--- src/rtl/counter_pkg.sv ---
// Shared types for the LED counter sequencer: counting modes and FSM states.
package counter_pkg;

  typedef enum logic [1:0] {
    UP      = 2'd0,
    DOWN    = 2'd1,
    BOUNCE  = 2'd2,
    ONESHOT = 2'd3
  } mode_e;

  typedef enum logic [1:0] {
    IDLE   = 2'd0,
    RUN    = 2'd1,
    PAUSED = 2'd2
  } state_e;

endpackage

--- src/rtl/tick_gen.sv ---
// Step prescaler: counts 0..DIV-1 while run is high and fires tick on the last value.
module tick_gen #(
  parameter int DIV = 125000000
) (
  input  logic clk,
  input  logic reset,
  input  logic run,
  input  logic clr,
  output logic tick
);

  localparam int CW = $clog2(DIV);
  localparam logic [CW-1:0] LAST = CW'(DIV - 1);

  logic [CW-1:0] cnt_reg;
  logic [CW-1:0] cnt_next;

  assign tick = run && (cnt_reg == LAST);

  always_comb begin
    cnt_next = cnt_reg;
    if (clr) begin
      cnt_next = '0;
    end else if (run) begin
      cnt_next = (cnt_reg == LAST) ? '0 : cnt_reg + CW'(1);
    end
  end

  always_ff @(posedge clk or posedge reset) begin
    if (reset) begin
      cnt_reg <= '0;
    end else begin
      cnt_reg <= cnt_next;
    end
  end

endmodule

--- src/rtl/counter_sequencer.sv ---
// Run/pause/stop controller that steps a WIDTH-bit LED count in up, down,
// bounce or one-shot patterns, one step every DIV clock cycles.
module counter_sequencer
  import counter_pkg::*;
#(
  parameter int WIDTH = 4,
  parameter int DIV   = 125000000
) (
  input  logic             clk,
  input  logic             reset,
  input  logic             start,
  input  logic             stop,
  input  logic [1:0]       mode,
  output logic [WIDTH-1:0] leds,
  output logic             dir,
  output logic             busy,
  output logic             done
);

  localparam logic [WIDTH-1:0] MAX = '1;

  state_e           state_reg, state_next;
  mode_e            mode_reg, mode_next;
  logic [WIDTH-1:0] leds_reg, leds_next;
  logic             dir_reg, dir_next;
  logic             busy_reg, busy_next;
  logic             done_reg, done_next;

  logic             run;
  logic             clr;
  logic             tick;
  logic [WIDTH-1:0] step_leds;
  logic             step_dir;
  logic             oneshot_end;

  assign run = (state_reg == RUN);
  assign clr = (state_reg == IDLE) && start && !stop;

  tick_gen #(
    .DIV(DIV)
  ) u_tick_gen (
    .clk  (clk),
    .reset(reset),
    .run  (run),
    .clr  (clr),
    .tick (tick)
  );

  // Value the count takes on the next tick under the latched mode.
  always_comb begin
    step_leds = leds_reg + WIDTH'(1);
    step_dir  = dir_reg;
    case (mode_reg)
      DOWN: step_leds = leds_reg - WIDTH'(1);
      BOUNCE: begin
        if (!dir_reg) begin
          if (leds_reg == MAX) begin
            step_dir  = 1'b1;
            step_leds = MAX - WIDTH'(1);
          end
        end else if (leds_reg == '0) begin
          step_dir  = 1'b0;
          step_leds = WIDTH'(1);
        end else begin
          step_leds = leds_reg - WIDTH'(1);
        end
      end
      default: ;
    endcase
  end

  assign oneshot_end = tick && (mode_reg == ONESHOT) && (step_leds == MAX);

  always_ff @(posedge clk or posedge reset) begin
    if (reset) begin
      state_reg <= IDLE;
      mode_reg  <= UP;
      leds_reg  <= '0;
      dir_reg   <= 1'b0;
      busy_reg  <= 1'b0;
      done_reg  <= 1'b0;
    end else begin
      state_reg <= state_next;
      mode_reg  <= mode_next;
      leds_reg  <= leds_next;
      dir_reg   <= dir_next;
      busy_reg  <= busy_next;
      done_reg  <= done_next;
    end
  end

  // One-shot completion takes priority over a stop arriving on the same tick.
  always_comb begin
    state_next = state_reg;
    unique case (state_reg)
      IDLE:    if (start && !stop) state_next = RUN;
      RUN: begin
        if (oneshot_end)  state_next = IDLE;
        else if (stop)    state_next = PAUSED;
      end
      PAUSED: begin
        if (stop)         state_next = IDLE;
        else if (start)   state_next = RUN;
      end
      default:            state_next = IDLE;
    endcase
  end

  always_comb begin
    mode_next = mode_reg;
    leds_next = leds_reg;
    dir_next  = dir_reg;
    done_next = 1'b0;
    busy_next = (state_next == RUN);
    unique case (state_reg)
      IDLE: begin
        if (start && !stop) begin
          mode_next = mode_e'(mode);
          leds_next = (mode == DOWN) ? MAX : '0;
          dir_next  = (mode == DOWN);
        end
      end
      RUN: begin
        if (tick) begin
          leds_next = step_leds;
          dir_next  = step_dir;
          done_next = oneshot_end;
        end
      end
      PAUSED: begin
        if (stop) begin
          leds_next = '0;
          dir_next  = 1'b0;
        end
      end
      default: ;
    endcase
  end

  assign leds = leds_reg;
  assign dir  = dir_reg;
  assign busy = busy_reg;
  assign done = done_reg;

endmodule

--- config.mk ---
export PLATFORM = ihp-sg13g2
export DESIGN_NAME = counter_sequencer
export DESIGN_NICKNAME = d
export VERILOG_FILES = /design/src/rtl/counter_pkg.sv /design/src/rtl/tick_gen.sv /design/src/rtl/counter_sequencer.sv
export SDC_FILE = /design/constraint.sdc
export NUM_CORES = 1
export LEC_CHECK = 0
export BUFFER_PORTS_ARGS = -buffer_cell sg13g2_buf_2
export CELL_PAD_IN_SITES_DETAIL_PLACEMENT = 1
export CELL_PAD_IN_SITES_GLOBAL_PLACEMENT = 1
export CORE_MARGIN = 18
export CORE_UTILIZATION = 40
export DETAILED_ROUTE_END_ITERATION = 10
export GPL_TIMING_DRIVEN = 0
export HOLD_SLACK_MARGIN = 0.05
export PLACE_DENSITY = 0.75
export SKIP_CTS_REPAIR_TIMING = 1
export SLEW_MARGIN = 25
export SYNTH_ARGS = -nofsm -noshare
export SYNTH_HDL_FRONTEND = slang
export SYNTH_HIERARCHICAL = 1
export SYNTH_SLANG_ARGS = --single-unit
--- constraint.sdc ---
create_clock -name clk -period 1.72 [get_ports clk]
set_input_delay 0.086 -clock clk [delete_from_list [all_inputs] [get_ports clk]]
set_output_delay 0.086 -clock clk [all_outputs]
set_load 0.01 [all_outputs]
# == Word-level counts from Yosys, hierarchy flattened ==
# Index checks and enable logic that the tools add are counted.
# totals
input_bits,6
output_inout_bits,7
elab_cells,66
ff_bits,38
# op_classes
n_eq_ne,14
mux,28
reduce_logical,14
addsub,3
# op_table
cell,n
2-to-1 mux 27 bit,3
2-to-1 mux 4 bit,7
adder 27 x 1 -> 27 bit (second input constant),1
== test 27 bit (second input constant),1
one-hot mux 4 bit (3 select lines),1
2-to-1 mux 2 bit,5
2-to-1 mux 1 bit,9
== test 2 x 1 -> 1 bit (second input constant),4
== test 4 bit (second input constant),2
one-hot mux 4 bit (2 select lines),1
== test 2 bit (second input constant),3
logical AND 1 bit,6
!= test 2 bit (second input constant),3
one-hot mux 2 bit (3 select lines),1
AND reduction 5 bit,1
adder 4 x 1 -> 4 bit (second input constant),1
logical NOT 4 bit,1
AND reduction 4 bit,1
subtractor 4 x 1 -> 4 bit (second input constant),1
one-hot mux 1 bit (3 select lines),1
nonzero test 3 bit,1
logical NOT 2 bit,1
!= test 2 x 1 -> 1 bit (second input constant),1
AND reduction 2 bit,1
2 further kinds,2

# == Longest topological paths before layout ==
# Gate-level depths: netlist (run 1).
# depth
ltp_word,9
mapped_depth,10

# == By module ==
# The synthesis (run 1) kept the hierarchy.
# modules_own_cells
module,n_inst,area_each_um2,cells_per_inst,seq_area_each_um2
tick_gen,1,2766.9,174,1322.7
counter_sequencer,1,1416.7,99,489.9

# == Worst setup path after synthesis (run 1) ==
# OpenSTA, ideal clock, no wires.
# synth_timing
path_kind,register to register
start,reg u_tick_gen.cnt_reg[15]
end,reg busy_reg (netlist: busy)
setup_time_ns,0.119
setup_slack_ns,0.140
stages_incl_launch_ff,10
arrival_time_ns,1.460
required_time_ns,1.601
cell_sequence,dfrbpq_1 -> or4_1 -> nor4_1 -> nand4_1 -> buf_1 -> nor2_1 -> and4_1 -> nand4_1 -> a22oi_1 -> nor2_1
# synth_via
elab_chain_len,7
# synth_rtl
item,line,text
start: declaration,tick_gen.sv:15,logic [CW-1:0] cnt_reg;
start signal: assignment,tick_gen.sv:33,cnt_reg <= cnt_next;
== test 27 bit,tick_gen.sv:18,assign tick = run && (cnt_reg == LAST);
logical AND 1 bit,tick_gen.sv:18,
named net tick,counter_sequencer.sv:31,logic tick;
logical AND 1 bit (2 in a row),counter_sequencer.sv:72,assign oneshot_end = tick && (mode_reg == ONESHOT) && (step_leds == MAX);
2-to-1 mux 2 bit,counter_sequencer.sv:98,if (oneshot_end) state_next = IDLE;
one-hot mux 2 bit (3 select lines),counter_sequencer.sv:95,unique case (state_reg)
== test 2 x 1 -> 1 bit,counter_sequencer.sv:114,busy_next = (state_next == RUN);
named net busy_next,counter_sequencer.sv:26,"logic busy_reg, busy_next;"
end signal: assignment,counter_sequencer.sv:87,busy_reg <= busy_next;
end: declaration,counter_sequencer.sv:26,
# The timed path passes the listed nets, and every way through them passes these cells.
# A chain may end at the register's enable or synchronous reset.

# == Worst setup path after layout (run 1) ==
# layout_timing
start,reg u_tick_gen.cnt_reg[10]
end,reg busy_reg (netlist: busy)
# Same word-level chain as after synthesis.

==> impl_metrics.ini, run 1 <==
[die]
rows = 26
nWellTaps = 0
ios = 13
die_w_um = 138
initial_utilization_pct = 41.8
coreArea_mm2 = 0.0100
die_h_um = 138
die-area_mm2 = 0.0191

[pwr]
leakage_nw = 307
vdd_drop_max_mv = 5.03
power-per-cell-area_mw_per_mm2 = 476

[worst_setup_path]
reg2regPathDepth = 11
worstPathRequired_ns = 1.84
crit_path_max_fanout = 8
reg2reg_from = u_tick_gen/cnt_reg[10]
crit_arrival_ns = 1.92
rr_endpoint = busy
critPathLaunchType = flop
crit_type = reg -> reg
endpoint_kind = flop
reg2reg_slack_ns = -0.09

[finish]
num_antenna_cells = 0
drive_gt1_share_pct = 16.6
area_growth_pct = 16.2
num-nets-final = 342
postLayoutCoreUtil_pct = 48.6
final.fill_count = 724
finalInstanceArea_mm2 = 0.00486
largest_reg_flops = 27
regArea_mm2 = 0.00182
multi_input_area_mm2 = 0.00214

[clock_network]
path_clk_slew_ns = 0.04
cts_buffers = 9
tritoncts = built
clockBufferDepth = 2
cts.sinks = 37
htree_levels = 3
cts_root_buffer = buf_4
insertion_delay_ns = 0.23

[sta]
maxSlewHeadroom_pct = 84.1
post-route-period-util_pct = 105
period_needed_ns = 1.81
tightest_slew_ns = 0.399
setup_tns_ns = -0.259
rsz0062_at_grt = yes
hold_viol_final = 0
drv_fanout = 0
setup_ws_ns = -0.0861
skew_ns = 0.00973
fmax_mhz = 554
setup_violations = 4
slew_viol_final = 0

[job]
maxCapViolations = 0

[place]
placed_cell_area_mm2 = 0.00445
routabilityCongestion = 0.488
portBuffers = 12
dp_slack_ns = -0.414
dpl.hpwl_um = 6730

[synthesis]
synth_ff_type = dfrbpq_1
syn_area_per_cell_um2 = 15.3
netlist_area_mm2 = 0.00418
ys_warn_count = 4
ys_types = 33
ys_ff_latch = 37
seq_area_frac_synth_pct = 43.3
synthCells = 273
syn-num-nets = 279

[route]
viasPerCell = 6.59
drt_wl_total_um = 9170
wire_per_inst_um = 27.2
drtPass1Iterations = 4
postRouteAntennaNets = 0
drt_iter0_drc = 133
drc = 0
routed-via-count = 2221

[run_status]
violations = setup timing
status = finished, violations left

[grt]
grt_pass1_wl_um = 14400
grt_overflow = 0
grt_pass1_vias = 2315
track_usage_pct = 6.58
grt_antenna_before_repair = 0
grt_max_degree = 9

[min_path]
min_path_type = in -> reg
holdPathEnd = busy
hp-start = start
worstHoldPathCells = 3
[cells in the final DEF, fill, tap and decap left out, types with 2 or more instances in the layout]
| cell type | instances |
|---|---|
| buf_1 | 33 |
| dfrbpq_1 | 31 |
| nor2_1 | 29 |
| buf_2 | 23 |
| inv_1 | 22 |
| nand3_1 | 22 |
| nand2_1 | 21 |
| nand4_1 | 18 |
| buf_4 | 13 |
| a21oi_1 | 12 |
| a22oi_1 | 10 |
| xnor2_1 | 10 |
| xor2_1 | 10 |
| nor3_1 | 7 |
| and2_1 | 6 |
| and4_1 | 6 |
| dfrbpq_2 | 6 |
| a221oi_1 | 5 |
| o21ai_1 | 5 |
| mux2_1 | 5 |
| nand2b_1 | 5 |
| nor4_2 | 5 |
| nor2b_1 | 4 |
| nor4_1 | 4 |
| dlygate4sd3_1 | 4 |
| and3_1 | 4 |
| nand3b_1 | 3 |
| nor2_2 | 3 |
| or2_1 | 2 |
[routing by layer]
layer	track usage, %	part of all wire, %	vias to the layer above	routed length, µm
Metal2	17.0	54	1058	4950
Metal5	0	0	-	0
Metal4	0.0487	2.5	0	228
Metal1	-	-	1120	-
Metal3	10.1	44	43	3990
[worst max-delay path, stage by stage (launching register included)]
cell and delay [ns]:
dfrbpq_2 0.21, or4_1 0.22, nor4_2 0.12, nand4_1 0.28, buf_2 0.16, buf_8 0.09
nor2_2 0.08, and4_1 0.18, nand4_1 0.10, buf_2 0.12, a22oi_1 0.08, nor2_1 0.05
[metrics by stage]
stage / hold slack, ns / std cells / power (W)
floorplan: 0.142 / 273 / 0.00172
global placement: 0.236 / 285 / 0.00185
CTS: -0.00502 / 318 / 0.00231
finish: 0.0816 / 337 / 0.00231
global route: 0.0755 / 337 / 0.00243
detailed placement: 0.239 / 306 / 0.00190
[cell type report]
| type | count | share of cell area, % |
|---|---|---|
| multi-input combinational | 202 | 43.9 |
| sequential | 37 | 37.5 |
| timing repair buffer | 52 | 9.71 |
| buffer | 14 | 3.47 |
| clock buffer | 9 | 2.69 |
| inverter | 20 | 2.35 |
| clock inverter | 3 | 0.336 |
[logic make-up after synthesis]
kind of cell           count (synthesis)  share of synthesized area (%)
AND/OR/NAND/NOR                      144                           32.7
flip-flops                            37                           43.3
buffers and inverters                 34                           6.51
AO/OA/AOI/OAI                         33                           8.32
XOR/XNOR                              20                           6.94
multiplexers                           5                           2.17
[Yosys cell counts (6+ instances only)]
library cell  number  share of area (%)
dfrbpq_1          37                 43
nor2_1            32                5.6
nand2_1           22                3.8
nand3_1           22                4.8
inv_1             19                2.5
nand4_1           18                4.7
a21oi_1           12                2.6
a22oi_1           10                2.6
xnor2_1           10                3.5
xor2_1            10                3.5
nor3_1             7                1.5
and2_1             6                1.3
and4_1             6                2.1
buf_1              6                1.0
buf_2              6                1.3
nor4_1             6                1.6
[worst max path at each step]
stage / from / endpoint / slack (ns) / cells after the start
after floorplan: u_tick_gen/cnt_reg[15] / busy / 0.14 / 9
after detailed placement: u_tick_gen/cnt_reg[4] / busy / -0.41 / 11
after CTS: u_tick_gen/cnt_reg[4] / busy / -0.42 / 11
after global routing: u_tick_gen/cnt_reg[10] / busy / -0.18 / 11
after global placement: u_tick_gen/cnt_reg[5] / busy / -0.31 / 10
final: u_tick_gen/cnt_reg[10] / busy / -0.09 / 11
[report_power, final]
group          switching, W  internal (W)
registers         0.0000659       0.00130
logic              0.000305      0.000235
clock network      0.000211      0.000197
Power figures use the tool's default switching activity.
==> inputs of run 2 (changes only) <==
Settings changed: CORE_ASPECT_RATIO set to 0.75, CORE_MARGIN 18 to 25.
==> run 2 against run 1 <==
Net effect: the flow still finishes with violations (setup timing); clock-buffer cell count is the same; clock skew shrank 0.0055 ns; sequential share of layout area is essentially flat; die area grew 22%; setup slack gained 0.067 ns; cell area is essentially flat; maximum frequency grew 3.8%; flip-flop and latch count is the same; utilization shrank 1.1 points; combinational power grew 1%; non-clock buffer count grew 3; register-to-register slack gained 0.07 ns; critical path type unchanged; largest cell class unchanged; largest power group unchanged.
==> impl_metrics.ini, run 2 (synthesis results as in run 1) <==
[run_status]
status = finished, violations left
violations = setup timing

[clock_network]
htree_levels = 3
cts_root_buffer = buf_4
tritoncts = built
clockBufferDepth = 2
insertion_delay_ns = 0.23
path_clk_slew_ns = 0.04
cts_buffers = 9
cts.sinks = 37

[min_path]
min_path_type = in -> reg

[sta]
setup_violations = 2
fmax_mhz = 575
skew_ns = 0.00419
rsz0062_at_grt = yes
maxSlewHeadroom_pct = 85.6
hold_viol_final = 0
post-route-period-util_pct = 101
period_needed_ns = 1.74
tightest_slew_ns = 0.361
slew_viol_final = 0
drv_fanout = 0
setup_ws_ns = -0.0194

[place]
portBuffers = 12
dp_slack_ns = -0.354
dpl.hpwl_um = 6720
routabilityCongestion = 0.465

[grt]
track_usage_pct = 5.33
grt_pass1_wl_um = 14400
grt_overflow = 0
grt_antenna_before_repair = 0
grt_max_degree = 9
grt_pass1_vias = 2283

[job]
maxCapViolations = 0

[finish]
drive_gt1_share_pct = 16.8
final_common_cell = buf_1
num_antenna_cells = 0
num-nets-final = 345
final_cell_mix = 36 x buf_1, 32 x dfrbpq_1, 27 x nor2_1
area_growth_pct = 16.1
final.fill_count = 728
largest_reg_flops = 27

[die]
initial_utilization_pct = 40.9
nWellTaps = 0
coreArea_mm2 = 0.0102
ios = 13
die_w_um = 168
rows = 23
die_h_um = 139
die-area_mm2 = 0.0233

[route]
postRouteAntennaNets = 0
drt_wl_total_um = 9390
drt_iter0_drc = 142
routed-via-count = 2237
wire_per_inst_um = 27.6
viasPerCell = 6.58
drc = 0
drtPass1Iterations = 4

[pwr]
vdd_drop_max_mv = 3.51
leakage_nw = 323
report.power.total_w = 0.00232
power-per-cell-area_mw_per_mm2 = 477

[worst_setup_path]
crit_type = reg -> reg
endpoint_kind = flop
crit_path_max_fanout = 8
worstPathRequired_ns = 1.84
crit_arrival_ns = 1.86
critPathLaunchType = flop
-- run 2: stage by stage --
| step | util (%) | setup TNS (ns) | hold slack (ns) | instance area [µm²] | instances |
|---|---|---|---|---|---|
| floorplan | - | 0 | 0.142 | 4180 | 273 |
| global placement | 42.0 | -1.45 | 0.237 | 4290 | 285 |
| detailed placement | 43.5 | -2.42 | 0.240 | 4450 | 307 |
| CTS | 45.0 | -2.72 | -0.0155 | 4600 | 319 |
| global route | 47.5 | -0.421 | 0.0624 | 4860 | 340 |
| finish | 47.5 | -0.0213 | 0.0772 | 4860 | 340 |
-- run 2: layer usage --
metal | global-route usage (%) | vias to the layer above | wire, µm
Metal5 | 0 | - | 0
Metal4 | 0 | 0 | 163
Metal2 | 12.3 | 1071 | 4810
Metal3 | 9.35 | 36 | 4420
Metal1 | - | 1130 | -
-- run 2: path summary, 6_finish.rpt --
| check | start | endpoint | slack (ns) | cells after the start |
|---|---|---|---|---|
| min in group asynchronous | reset | leds[1] | 0.12 | 2 |
| setup reg to reg | u_tick_gen/cnt_reg[10] | busy | -0.02 | 12 |
| hold / removal | start | busy | 0.08 | 3 |
| setup / recovery | u_tick_gen/cnt_reg[10] | busy | -0.02 | 12 |
| hold reg to reg | u_tick_gen/cnt_reg[21] | u_tick_gen/cnt_reg[21] | 0.33 | 2 |
| max in group asynchronous | reset | u_tick_gen/cnt_reg[16] | 1.23 | 4 |
-- run 2: cell type report --
type	instances	area (µm²)	area share [%]
Timing Repair Buffer	55	479	9.86
Buffer	14	167	3.44
Sequential cell	37	1820	37.5
Multi-Input combinational cell	202	2130	43.8
Clock buffer	9	131	2.69
Inverter	20	116	2.39
Clock inverter	3	16.3	0.336
-- run 2: report_power, final --
part	total, W	internal (W)	switching (W)
clock	0.000407	0.000197	0.000210
combinational	0.000548	0.000236	0.000312
sequential	0.00136	0.00130	0.0000640
total	0.00232	0.00173	0.000586
-- run 2: worst max-delay path, stage by stage, from the launching register on --
cell and delay [ns]:
dfrbpq_2 0.21, or4_1 0.22, nor4_2 0.14, nand4_1 0.15, buf_2 0.12, buf_1 0.09
buf_4 0.11, nor2_2 0.09, and4_1 0.17, nand4_1 0.09, buf_2 0.12, a22oi_1 0.07
nor2_1 0.04
==> inputs of run 3 (changes only) <==
Settings changed: CORE_MARGIN 25 to unset, CORE_UTILIZATION 40 to 52, PLACE_DENSITY 0.75 to 0.92.
Clock period 1.72 ns to 2.2 ns, I/O delays scaled along.
==> run 3 against run 2 <==
Net effect: the run now ends clean; utilization increased by 12 points; register-to-register slack improved by 0.24 ns; clock power decreased by 25%; critical path depth decreased by 1; cell area decreased by 4.7%; sequential power decreased by 21%; worst hold slack improved by 0.013 ns; clock-buffer cell count unchanged; first-iteration DRC count decreased by 61%; routed wire length decreased by 5.9%; via count decreased by 2.8%; combinational power decreased by 23%; largest power group unchanged.
==> impl_metrics.ini, run 3 (synthesis results as in run 1) <==
[worst_setup_path]
critPathLaunch = u_tick_gen/cnt_reg[3]
max_stage_delay_ns = 0.23
crit_arrival_ns = 2.10
reg2reg_slack_ns = 0.22
reg2reg_from = u_tick_gen/cnt_reg[3]
cp_slowest_cell = dfrbpq_1
rr_endpoint = busy
reg2regPathDepth = 11
endpoint_kind = flop
cp_cell_sequence = nand4_1, buf_1, nor2_1, nand4_1, buf_1, buf_1, nor2_1, and4_1, nand4_1, a22oi_1, nor2_1
crit_type = reg -> reg
worstPathRequired_ns = 2.31
critPathLaunchType = flop
crit_path_max_fanout = 8

[finish]
finalNonFillerCells = 322
final_common_cell = dfrbpq_1
final_cell_mix = 37 x dfrbpq_1, 32 x nor2_1, 30 x buf_1
num-nets-final = 327
final.fill_count = 543
largest_reg_flops = 27
num_antenna_cells = 0
drive_gt1_share_pct = 10.9
area_growth_pct = 10.7

[sta]
slew_viol_final = 0
period_needed_ns = 1.98
setup_violations = 0
drv_fanout = 0
tightest_slew_ns = 0.436
fmax_mhz = 504
skew_ns = 0.00347
worst_hold_slack_ns = 0.0907
maxSlewHeadroom_pct = 82.6
post-route-period-util_pct = 90.1
hold_viol_final = 0

[clock_network]
tritoncts = built
htree_levels = 3
cts_buffers = 9
insertion_delay_ns = 0.23
cts_root_buffer = buf_4
path_clk_slew_ns = 0.04
clockBufferDepth = 2
cts.sinks = 37

[grt]
track_usage_pct = 8.24
grt_pass1_vias = 2249
grt_max_degree = 9
grt_pass1_wl_um = 14300
grt_antenna_before_repair = 0
grt_overflow = 0

[min_path]
min_path_type = in -> reg
holdPathEnd = mode_reg[1]
hp-start = mode[1]
worstHoldPathCells = 2

[route]
viasPerCell = 6.75
postRouteAntennaNets = 0
routed-via-count = 2174
wl_metal2_um = 4590
drtPass1Iterations = 4
route.metal3.wl_um = 4120
wire_per_inst_um = 27.4
drt_iter0_drc = 56
wl_metal4_um = 124
drc = 0
drt_wl_total_um = 8830

[die]
ios = 13
die_h_um = 113
initial_utilization_pct = 53.6
rows = 20
die-area_mm2 = 0.0156
nWellTaps = 0
coreArea_mm2 = 0.00780
die_w_um = 139

[place]
dpl.hpwl_um = 6770
portBuffers = 12
placed_cells = 307
routabilityCongestion = 0.487

[job]
maxCapViolations = 0

[pwr]
report.power.total_w = 0.00179
leakage_nw = 183
power-per-cell-area_mw_per_mm2 = 387
vdd_drop_max_mv = 2.32

[run_status]
status = completed
## run 3: report_power, final
group / total (W) / internal [W] / switching [W]
combinational: 0.000420 / 0.000178 / 0.000242
sequential: 0.00107 / 0.00102 / 0.0000504
clock: 0.000306 / 0.000154 / 0.000153
total: 0.00179 / 0.00135 / 0.000445
## run 3: layout make-up
| type | instances | area [µm²] | area share [%] |
|---|---|---|---|
| Buffer | 14 | 158 | 3.41 |
| Timing Repair Buffer | 37 | 299 | 6.47 |
| Multi-Input combinational cell | 202 | 2100 | 45.3 |
| Clock inverter | 3 | 16.3 | 0.353 |
| Inverter | 20 | 114 | 2.47 |
| Clock buffer | 9 | 131 | 2.82 |
| Sequential cell | 37 | 1810 | 39.1 |
## run 3: worst max-delay path: cells and delay by family, from the launching register on
kind                   cells  cell delay (ns)
AND/OR/NAND/NOR            7             1.04
buffers and inverters      3             0.47
flip-flops                 1             0.23
AO/OA/AOI/OAI              1             0.12
## run 3: routing by layer
metal	vias up	track usage (%)	part of all wire [%]
Metal3	32	13.3	47
Metal2	1044	20.6	52
Metal5	-	0	0
Metal4	0	0.0622	1.4
Metal1	1098	-	-
## run 3: how the worst max path moves through the flow
stage            to  depth (start not counted)  slack, ns
6_report       busy                         11       0.22
5_1_grt        busy                         11     -0.004
4_1_cts        busy                         11       0.09
3_5_place_dp   busy                         11       0.10
3_3_place_gp   busy                         10       0.25
2_1_floorplan  busy                          9       0.62
## run 3: per-stage QoR
stage	setup TNS, ns	area (µm²)	setup slack [ns]	util, %
4_1_cts	0	4600	0.0942	59.0
5_1_grt	-0.00419	4630	-0.00419	59.3
2_1_floorplan	0	4180	0.620	-
6_report	0	4630	0.217	59.3
3_3_place_gp	0	4290	0.246	55.0
3_5_place_dp	0	4450	0.100	57.1
